## src/rtl/rate_lock_controller.sv

```systemverilog
// Rate lock controller: acquires a stable rate from measured samples, tracks it
// while locked, and derives the high/low half rates for the recovery datapath.
module rate_lock_controller #(
    parameter int RATE_W  = 16,
    parameter int LOCK_W  = 4,
    parameter int TIMER_W = 20
) (
    input  logic               clk,
    input  logic               rst,
    input  logic               enable,
    input  logic [2:0]         cfg_mode,
    input  logic [1:0]         cfg_polarity,
    input  logic               cfg_odd_high,
    input  logic [RATE_W-1:0]  cfg_tolerance,
    input  logic [RATE_W-1:0]  cfg_min_rate,
    input  logic [LOCK_W-1:0]  cfg_lock_target,
    input  logic [LOCK_W-1:0]  cfg_violation_limit,
    input  logic [TIMER_W-1:0] cfg_pause_timeout,
    input  logic               sample_valid,
    input  logic [RATE_W-1:0]  sample_rate,
    output logic [1:0]         edge_sel,
    output logic               locked,
    output logic               paused,
    output logic               rate_update,
    output logic               violation,
    output logic [RATE_W-1:0]  locked_rate,
    output logic [RATE_W-1:0]  half_rate_high,
    output logic [RATE_W-1:0]  half_rate_low,
    output logic [2:0]         state
);

    typedef enum logic [2:0] {
        S_IDLE    = 3'd0,
        S_ACQUIRE = 3'd1,
        S_LOCKED  = 3'd2,
        S_PAUSED  = 3'd3
    } state_t;

    localparam logic [LOCK_W-1:0]  LOCK_ONE  = LOCK_W'(1);
    localparam logic [TIMER_W-1:0] TIMER_ONE = TIMER_W'(1);

    // |a - b| <= tol, evaluated one bit wider so the difference never wraps
    function automatic logic within_tol(input logic [RATE_W-1:0] a,
                                        input logic [RATE_W-1:0] b,
                                        input logic [RATE_W-1:0] tol);
        logic [RATE_W:0] diff;
        if (a >= b) diff = {1'b0, a} - {1'b0, b};
        else        diff = {1'b0, b} - {1'b0, a};
        return diff <= {1'b0, tol};
    endfunction

    // Returns {high, low}; split modes give the odd remainder to one half
    function automatic logic [2*RATE_W-1:0] split_rate(input logic [RATE_W-1:0] rate,
                                                       input logic single,
                                                       input logic odd_high);
        logic [RATE_W-1:0] base;
        base = rate >> 1;
        if (single)             return {rate, rate};
        else if (!rate[0])      return {base, base};
        else if (odd_high)      return {base + RATE_W'(1), base};
        else                    return {base, base + RATE_W'(1)};
    endfunction

    state_t              state_r, state_s;
    logic [2:0]          mode_r, mode_s;
    logic [1:0]          pol_r, pol_s;
    logic [RATE_W-1:0]   cand_r, cand_s;
    logic [LOCK_W-1:0]   match_cnt_r, match_cnt_s, viol_cnt_r, viol_cnt_s;
    logic [TIMER_W-1:0]  timer_r, timer_s;
    logic                locked_r, locked_s, paused_r, paused_s;
    logic                rate_update_r, rate_update_s, violation_r, violation_s;
    logic [RATE_W-1:0]   locked_rate_r, locked_rate_s, half_hi_r, half_hi_s, half_lo_r, half_lo_s;
    logic [LOCK_W-1:0]   lock_target_s, viol_limit_s;
    logic [RATE_W-1:0]   ref_s;
    logic                match_s, pause_mode_s;

    assign lock_target_s = (cfg_lock_target == '0) ? LOCK_ONE : cfg_lock_target;
    assign viol_limit_s  = (cfg_violation_limit == '0) ? LOCK_ONE : cfg_violation_limit;
    assign ref_s         = (state_r == S_ACQUIRE) ? cand_r : locked_rate_r;
    assign match_s       = within_tol(sample_rate, ref_s, cfg_tolerance);
    assign pause_mode_s  = mode_r[0];
    assign edge_sel      = (mode_r[2] || pol_r == 2'd0) ? 2'b11 :
                           (pol_r == 2'd1) ? 2'b01 : 2'b10;

    // Next-state, counter and output computation
    always_comb begin
        state_s       = state_r;
        mode_s        = mode_r;
        pol_s         = pol_r;
        cand_s        = cand_r;
        match_cnt_s   = match_cnt_r;
        viol_cnt_s    = viol_cnt_r;
        timer_s       = timer_r;
        locked_s      = locked_r;
        paused_s      = paused_r;
        locked_rate_s = locked_rate_r;
        rate_update_s = 1'b0;
        violation_s   = 1'b0;
        if (!enable) begin
            state_s     = S_IDLE;
            cand_s      = '0;
            match_cnt_s = '0;
            viol_cnt_s  = '0;
            timer_s     = '0;
            locked_s    = 1'b0;
            paused_s    = 1'b0;
        end else begin
            case (state_r)
                S_IDLE: begin
                    state_s = S_ACQUIRE;
                    mode_s  = (cfg_mode > 3'd5) ? 3'd0 : cfg_mode;
                    pol_s   = (cfg_polarity == 2'd3) ? 2'd0 : cfg_polarity;
                end
                S_ACQUIRE: begin
                    if (sample_valid) begin
                        if (match_cnt_r != '0 && match_s) begin
                            match_cnt_s = match_cnt_r + LOCK_ONE;
                        end else begin
                            cand_s      = sample_rate;
                            match_cnt_s = LOCK_ONE;
                        end
                        if (match_cnt_s >= lock_target_s) begin
                            state_s       = S_LOCKED;
                            locked_s      = 1'b1;
                            locked_rate_s = cand_s;
                            rate_update_s = 1'b1;
                            viol_cnt_s    = '0;
                            timer_s       = '0;
                        end else begin
                            state_s = S_ACQUIRE;
                        end
                    end else begin
                        state_s = S_ACQUIRE;
                    end
                end
                S_LOCKED, S_PAUSED: begin
                    if (!pause_mode_s)            timer_s = '0;
                    else if (sample_valid)        timer_s = '0;
                    else if (timer_r != '1)       timer_s = timer_r + TIMER_ONE;
                    else                          timer_s = timer_r;
                    if (sample_valid) begin
                        if (match_s) begin
                            viol_cnt_s = '0;
                            state_s    = S_LOCKED;
                            paused_s   = 1'b0;
                        end else if (pause_mode_s && sample_rate < (locked_rate_r >> 1)
                                     && sample_rate >= cfg_min_rate) begin
                            locked_rate_s = sample_rate;
                            rate_update_s = 1'b1;
                            viol_cnt_s    = '0;
                            state_s       = S_LOCKED;
                            paused_s      = 1'b0;
                        end else if (pause_mode_s && ({1'b0, sample_rate} >
                                     ({1'b0, locked_rate_r} + {1'b0, cfg_tolerance}))) begin
                            state_s = state_r;   // long gap between bursts, not an error
                        end else begin
                            violation_s = 1'b1;
                            viol_cnt_s  = viol_cnt_r + LOCK_ONE;
                            if (viol_cnt_s >= viol_limit_s) begin
                                state_s     = S_ACQUIRE;
                                locked_s    = 1'b0;
                                paused_s    = 1'b0;
                                match_cnt_s = '0;
                                viol_cnt_s  = '0;
                                timer_s     = '0;
                            end else begin
                                state_s = state_r;
                            end
                        end
                    end else if (pause_mode_s && state_r == S_LOCKED
                                 && timer_s >= cfg_pause_timeout) begin
                        state_s  = S_PAUSED;
                        paused_s = 1'b1;
                    end else begin
                        state_s = state_r;
                    end
                end
                default: begin
                    state_s = S_IDLE;
                end
            endcase
        end
        {half_hi_s, half_lo_s} = split_rate(locked_rate_s, (mode_s <= 3'd1), cfg_odd_high);
    end

    // State and registered outputs, asynchronously cleared by rst
    always_ff @(posedge clk or posedge rst) begin
        if (rst) begin
            state_r       <= S_IDLE;
            mode_r        <= 3'd0;
            pol_r         <= 2'd0;
            cand_r        <= '0;
            match_cnt_r   <= '0;
            viol_cnt_r    <= '0;
            timer_r       <= '0;
            locked_r      <= 1'b0;
            paused_r      <= 1'b0;
            rate_update_r <= 1'b0;
            violation_r   <= 1'b0;
            locked_rate_r <= '0;
            half_hi_r     <= '0;
            half_lo_r     <= '0;
        end else begin
            state_r       <= state_s;
            mode_r        <= mode_s;
            pol_r         <= pol_s;
            cand_r        <= cand_s;
            match_cnt_r   <= match_cnt_s;
            viol_cnt_r    <= viol_cnt_s;
            timer_r       <= timer_s;
            locked_r      <= locked_s;
            paused_r      <= paused_s;
            rate_update_r <= rate_update_s;
            violation_r   <= violation_s;
            locked_rate_r <= locked_rate_s;
            half_hi_r     <= half_hi_s;
            half_lo_r     <= half_lo_s;
        end
    end

    assign state          = state_r;
    assign locked         = locked_r;
    assign paused         = paused_r;
    assign rate_update    = rate_update_r;
    assign violation      = violation_r;
    assign locked_rate    = locked_rate_r;
    assign half_rate_high = half_hi_r;
    assign half_rate_low  = half_lo_r;

endmodule

```

## config.mk

```make
export PLATFORM = asap7
export DESIGN_NAME = rate_lock_controller
export DESIGN_NICKNAME = d
export VERILOG_FILES = /design/src/rtl/rate_lock_controller.sv
export SDC_FILE = /design/constraint.sdc
export NUM_CORES = 1
export LEC_CHECK = 0
export ABC_AREA = 0
export BUFFER_PORTS_ARGS = -buffer_cell BUFx2_ASAP7_75t_R
export CAP_MARGIN = 20
export CORE_ASPECT_RATIO = 1.1
export CORE_MARGIN = 1
export CORE_UTILIZATION = 50
export CORNER = TC
export CTS_BUF_LIST = BUFx4_ASAP7_75t_R
export CTS_CLUSTER_DIAMETER = 50
export DETAILED_ROUTE_END_ITERATION = 6
export MAX_ROUTING_LAYER = M5
export PLACE_DENSITY = 0.71
export SETUP_SLACK_MARGIN = 20.0
export SLEW_MARGIN = 20
export SYNTH_ARGS = -nofsm -noshare
export SYNTH_HDL_FRONTEND = slang
export SYNTH_SLANG_ARGS = --single-unit
```

## constraint.sdc

```tcl
# times in ps, capacitances in fF
create_clock -name clk -period 1850 [get_ports clk]
set_input_delay 185 -clock clk [delete_from_list [all_inputs] [get_ports clk]]
set_output_delay 185 -clock clk [all_outputs]
set_load 1 [all_outputs]
```

# --- Word level (Yosys, flattened, before mapping) ---
# Cells that the tools add are included.
word_totals:
  ff_bits: 104
  input_bits: 86
op_classes:
  n_addsub: 7
  mux: 97
  eq_ne: 24
  order_cmp: 10
  reduce_logical: 21
op_table:
  columns: ["operator", "count"]
  rows:
  - ["20-bit two-way mux", 13]
  - ["16-bit two-way mux", 11]
  - ["32-bit two-way mux", 3]
  - ["4-bit two-way mux", 21]
  - ["20-bit one-hot mux with 2 select lines", 1]
  - ["16-bit by 16-bit subtractor with 17-bit output", 2]
  - ["3-bit two-way mux", 11]
  - ["16-bit >= comparator", 2]
  - ["16-bit one-hot mux with 2 select lines", 1]
  - ["1-bit two-way mux", 26]
  - ["20-bit by 1-bit adder with 20-bit output (second input constant)", 1]
  - ["20-bit >= comparator", 1]
  - ["20-bit != test (second input constant)", 1]
  - ["3-bit != test (second input constant)", 6]
  - ["16-bit by 16-bit adder with 17-bit output", 1]
  - ["16-bit by 17-bit greater-than comparator with 1-bit output", 1]
  - ["17-bit by 16-bit less-or-equal comparator with 1-bit output", 1]
  - ["17-bit two-way mux", 1]
  - ["15-bit by 1-bit adder with 16-bit output (second input constant)", 1]
  - ["16-bit by 15-bit less-than comparator with 1-bit output", 1]
  - ["4-bit one-hot mux with 2 select lines", 2]
  - ["6-bit != test (second input constant)", 2]
  - ["5-bit != test (second input constant)", 2]
  - ["3-bit one-hot mux with 3 select lines", 1]
  - ["other kinds (28)", 46]

# --- Longest topological paths before layout ---
logic_depth:
  word_depth: 19
  ltp_mapped: 30
  depth_no_buf: 24

# --- Worst setup path after synthesis ---
# Ideal clock, no wire load.
synth_path:
  path_kind: "input to register"
  from: "in sample_rate[0]"
  to: "reg half_lo_r[11], in the netlist half_rate_low[11]"
  n_path_buf: 3
  setup_slack_ps: 800.4
  setup_ps: 7.7
  arrival_time_ps: 1041.9
  stages: 25
  cell_sequence: "BUFx2 > OA211x2 > OR2x2 > BUFx2 > FAx1 > AND4x1 > OR3x1 > AO31x2 > AOI221x1 > OA21x2 > OR4x1 > AND4x1 > XNOR2x2 > AND4x1 > AND5x2 > AND2x2 > AOI221x1 > OR4x1 > BUFx3 > AO221x1 > AND3x1 > OR4x2 > OR4x1 > OR5x1 > AND3x2"
synth_via:
  elab_chain_cells: 17
  word_cells_on_any_way: 27
  classes_between: "add/sub (3); order compare (5); mux (16); reduce/logical (3)"
synth_lines:
  columns: ["element", "line_no", "text"]
  rows:
  - ["start, declared", "20", "input logic [RATE_W-1:0] sample_rate,"]
  - ["16-bit by 16-bit subtractor with 17-bit output, or another cell as far along", "48", "else diff = {1'b0, b} - {1'b0, a};"]
  - ["17-bit two-way mux", "47", "if (a >= b) diff = {1'b0, a} - {1'b0, b};"]
  - ["17-bit by 16-bit less-or-equal comparator with 1-bit output", "49", "return diff <= {1'b0, tol};"]
  - ["1-bit logical AND", "116", "if (match_cnt_r != '0 && match_s) begin"]
  - ["4-bit two-way mux", "116", null]
  - ["4-bit two-way mux", "115", "if (sample_valid) begin"]
  - ["4-bit two-way mux", "108", "case (state_r)"]
  - ["4-bit two-way mux", "99", "if (!enable) begin"]
  - ["[... 2 more ...]", null, null]
  - ["16-bit two-way mux", "115", null]
  - ["16-bit one-hot mux with 2 select lines (*)", "108", null]
  - ["16-bit two-way mux (*)", "99", null]
  - ["15-bit by 1-bit adder with 16-bit output", "61", "else return {base, base + RATE_W'(1)};"]
  - ["32-bit two-way mux", "60", "else if (odd_high) return {base + RATE_W'(1), base};"]
  - ["32-bit two-way mux", "59", "else if (!rate[0]) return {base, base};"]
  - ["32-bit two-way mux (*)", "58", "if (single) return {rate, rate};"]
  - ["via half_lo_s[11]", "72", "logic [RATE_W-1:0] locked_rate_r, locked_rate_s, half_hi_r, half_hi_s, half_lo_r, half_lo_s;"]
  - ["end signal, assigned", "217", "half_lo_r <= half_lo_s;"]
  - ["end, declared", "72", null]
# The timed path passes the listed nets; every way through them passes the cells marked *. The select of a mux whose other input is x is not followed.
# A chain may end at the register's enable or synchronous reset.

# --- Worst setup path after layout ---
layout_path:
  from: "reg state_r[1], in the netlist state[1]"
  to: "reg half_lo_r[13], in the netlist half_rate_low[13]"
layout_via:
  elab_chain_cells: 19
  word_cells_on_any_way: 31
  classes_between: "add/sub (3); order compare (4); eq/ne (3); mux (18); reduce/logical (3)"
layout_lines:
  columns: ["element", "line_no", "text"]
  rows:
  - ["start, declared", "64", "state_t state_r, state_s;"]
  - ["start signal, assigned", "204", "state_r <= state_s;"]
  - ["3-bit by 1-bit == test with 1-bit output", "79, 108", null]
  - ["16-bit two-way mux", "79", "assign ref_s = (state_r == S_ACQUIRE) ? cand_r : locked_rate_r;"]
  - ["16-bit by 16-bit subtractor with 17-bit output, or another cell as far along", "48", null]
  - ["17-bit two-way mux", "47", null]
  - ["17-bit by 16-bit less-or-equal comparator with 1-bit output", "49", null]
  - ["1-bit logical AND", "116", null]
  - ["4-bit two-way mux", "116", null]
  - ["4-bit two-way mux", "115", null]
  - ["[... 4 more ...]", null, null]
  - ["16-bit two-way mux", "115", null]
  - ["16-bit one-hot mux with 2 select lines", "108", null]
  - ["16-bit two-way mux", "99", null]
  - ["15-bit by 1-bit adder with 16-bit output", "61", null]
  - ["32-bit two-way mux", "60", null]
  - ["32-bit two-way mux", "59", null]
  - ["32-bit two-way mux (*)", "58", null]
  - ["via half_lo_s[13]", "72", null]
# Marked as above.

==> summary.md <==
| Metric | Value |
|---|---|
| Status | `finished, final reports clean` |
| Pin count of the biggest net entering global routing | `69` |
| Worst Hold Class | `reg2reg` |
| Max-cap violations | `0` |
| Crit path capture type | `register` |
| Register area | `39.0 µm²` |
| PD cells | `3220 nW/µm²` |
| Multi-input gate area | `140 µm²` |
| Clk slew on worst S/H paths | `32 ps` |
| Grt ovf | `0` |
| Gr usage total | `16.6%` |
| Max-slew violation count | `0` |
| Crit path launch type | `register` |
| Share of cells above drive strength 1 | `36.9%` |
| Distinct cells, synth | `54` |
| Register-to-Register Path Depth | `25` |
| Core area | `387 µm²` |
| Sw frac | `50.3%` |
| Sequential share of power | `15.8%` |
| Synth async-reset ratio | `100%` |
| CTS Hold Buffers Added | `0` |
| Worst skew pair latency | `69 ps` |
| Root buf cell | `BUFx4` |
| Drt initial violations | `490` |
| Logic pwr share | `79.0%` |
| Setup Skew | `5.79 ps` |
| CTS Sinks | `103` |
| Routed wire per std cell | `2.73 µm` |
| # setup viols final | `0` |
| Final min period | `1222 ps` |
| Die area | `477 µm²` |
| Fillers | `2,130` |
| Worst reg2reg startpoint | `state[1]` |
| Pre-antenna DRT Iters | `5` |
| CTS tree | `done` |
| P_sw | `0.337 mW` |
| Reg2Reg Capture Point | `half_rate_low[13]` |
| H-tree Lvls | `3` |
| # rows | `76` |
| Nets | `1,847` |
| Worst path arrival time | `1276 ps` |
| Io pins | `143` |
| Clk network pwr share | `5.2%` |
| Static Leak | `148 nW` |
| Die W | `20.9 µm` |
| CP max FO | `57` |
| Maximum clock rate | `818 MHz` |
| Max IR drop VDD | `939 µV` |
| CTS buffer count | `9` |
| Final Hold Fails | `0` |
| Cts repair resizes | `0` |
| Buffer count from post-CTS setup fixing | `0` |
| RSZ-0062 raised after global routing | `false` |
| Starting density of the core | `50.9%` |
| I/O Buffers | `141` |
| Routed WL | `5220 µm` |
| FF-to-FF setup slack | `628 ps` |
| Slew headroom | `28.4%` |
| Finished layout cell area | `208 µm²` |
| Fin crit share | `66.0%` |
| Flop and latch count out of synthesis | `103` |
| Worst-margin pin slew | `229 ps` |
| Part of the Yosys area used for sequential elements | `19.8%` |
| Via count | `16.9k` |
| Syn Area/Cell | `0.121 µm²` |
| Vias in the first global route | `14.5k` |
| Synth warn | `1` |
| Pint | `0.332 mW` |
| TNS Setup | `0 ps` |
| Hold Path Stages | `1` |
| First-pass GRT wire length | `7890 µm` |
| Post-Synthesis Cell Area | `197 µm²` |
| Clock Path Buffers | `2` |
| Primary FF master, synth | `DFFASRHQNx1` |
| Setup CP Type | `reg2reg` |
| Hold endpoint | `pol_r[0]` |
| CP Data Required Time | `1904 ps` |
| Post-DP HPWL | `4050 µm` |
| N_diodes | `0` |
| Placer Congestion | `0.687` |
| Cells after synthesis | `1,625` |
| Drc violations | `0` |
| Area after DPL | `206 µm²` |
| Die Y | `22.8 µm` |
| Worst Hold Launch | `pol_r[0]` |
| Antenna viol nets, final | `0` |
| Area grow syn2layout | `5.52%` |
| Vias per Instance | `8.81` |
-- power groups by stage --
stage          logic [mW]  clock network, mW  registers (mW)
3_5_place_dp        0.522                  0           0.106
4_1_cts             0.524             0.0347           0.105
5_1_grt             0.549             0.0366           0.107
3_3_place_gp        0.519                  0           0.107
6_report            0.529             0.0345           0.106
2_1_floorplan       0.480                  0          0.0908
-- metrics by stage --
step / hold slack (ps) / util [%] / cells / setup slack, ps / power (mW)
global placement: 56.0 / 53.2 / 1896 / 649 / 0.625
finish: 55.6 / 53.7 / 1913 / 628 / 0.669
detailed placement: 57.3 / 53.2 / 1896 / 636 / 0.628
floorplan: 53.9 / - / 1727 / 800 / 0.571
CTS: 55.8 / 53.7 / 1912 / 640 / 0.664
global route: 57.7 / 53.7 / 1913 / 596 / 0.692
-- how the worst max path moves through the flow --
stage                         from           endpoint  cells past startpoint
finish                    state[1]  half_rate_low[13]                     25
CTS                       state[1]  half_rate_low[13]                     25
global route              state[1]  half_rate_low[13]                     25
floorplan           sample_rate[0]  half_rate_low[11]                     25
detailed placement  sample_rate[1]  half_rate_low[13]                     22
global placement    sample_rate[1]  half_rate_low[13]                     22
-- cell usage in the layout (no fill, tap or decap), types with 8 or more instances in the layout --
cell,synthesis,layout
OA33x2,18,18
AND3x1,48,48
INVx1,148,147
AOI21x1,31,31
OA21x2,51,51
NAND3x1,10,10
NOR3x1,8,8
DFFASRHQNx1,103,103
OR2x2,58,58
AOI221x1,9,9
NAND2x1,126,126
AO211x2,17,17
AO22x1,10,10
INVx2,8,11
AND2x2,76,76
NOR2x1,52,52
XNOR2x2,46,46
OAI22x1,24,24
AOI211x1,17,17
OAI21x1,32,32
TIEHIx1,1,103
AND4x1,60,60
OA211x2,67,67
OA31x2,17,17
BUFx4,0,9
XOR2x2,8,8
OR3x1,80,80
AO221x1,31,31
AO31x2,9,9
BUFx2,91,141
OR5x1,14,14
AO21x1,110,110
OA22x2,9,9
OR4x1,72,72
MAJx2,75,75
-- routing by layer --
metal,global-route usage [%],up-vias,wire length [µm]
M1,-,6116,-
M2,31.1,9268,1920
M3,25.9,1330,2550
M4,1.95,143,584
M5,2.98,0,169
M6,-,0,0
M7,-,-,0
-- logic make-up after synthesis --
kind of cell | count (synthesis) | share of synthesized area [%]
compound gates | 474 | 31.1
other cells | 2 | 0.0444
fa+ha+maj | 80 | 5.52
buf+inv | 290 | 9.16
xor+xnor | 55 | 4.49
simple gates | 621 | 29.8
flops | 103 | 19.8
-- worst max-delay path, cell delays in order (launching register included) --
cell and delay, ps:
DFFASRHQNx1 90, INVx2 14, BUFx3 56, OA21x2 51, OR2x2 27, INVx1 14, FAx1 48, OA31x2 48
OA31x2 40, AOI211x1 35, OR4x1 79, BUFx3 57, NAND2x2 33, OA21x2 32, XNOR2x2 42, XNOR2x2 34
AND4x1 41, OA21x2 39, AO21x1 91, OR2x2 48, AO221x1 29, AND3x1 58, AO211x2 48, NOR2x1 50
NAND3x1 41, OA211x2 34
-- state kept, by name (all words and copies together) (netlist names), 2 cells and up --
signal,flops
timer_r,20
cand_r,16
half_rate_high,16
half_rate_low,16
locked_rate,16
match_cnt_r,4
viol_cnt_r,4
mode_r,3
pol_r,2
state,2
-- cells in the mapped netlist, types with 10 or more instances --
library cell  count  area share [%]
INVx1           148             3.3
NAND2x1         126             5.6
AO21x1          110             4.9
DFFASRHQNx1     103              20
BUFx2            91             3.4
OR3x1            80             3.6
AND2x2           76             3.4
MAJx2            75             5.0
OR4x1            72             3.7
OA211x2          67             4.0
AND4x1           60             3.1
OR2x2            58             2.6
NOR2x1           52             2.3
OA21x2           51             2.6
AND3x1           48             2.1
XNOR2x2          46             3.7
OAI21x1          32             1.9
AO221x1          31             2.3
AOI21x1          31             1.8
BUFx3            26             1.2
OAI22x1          24             1.8
OA33x2           18             1.3
AO211x2          17             2.0
AOI211x1         17             1.5
OA31x2           17             1.9
OR5x1            14            0.83
AO22x1           10            0.67
BUFx6f           10            0.74
NAND3x1          10            0.81
-- cell type report --
cell class,instances,area share (%)
clock buffer,9,0.442
clock inverter,7,0.379
inverter,158,3.42
multi-input combinational,1230,67.3
sequential,103,18.8
tap,152,2.13
tie,104,2.19
timing repair buffer,150,5.38
No activity file was read; power rests on OpenSTA's default activity.
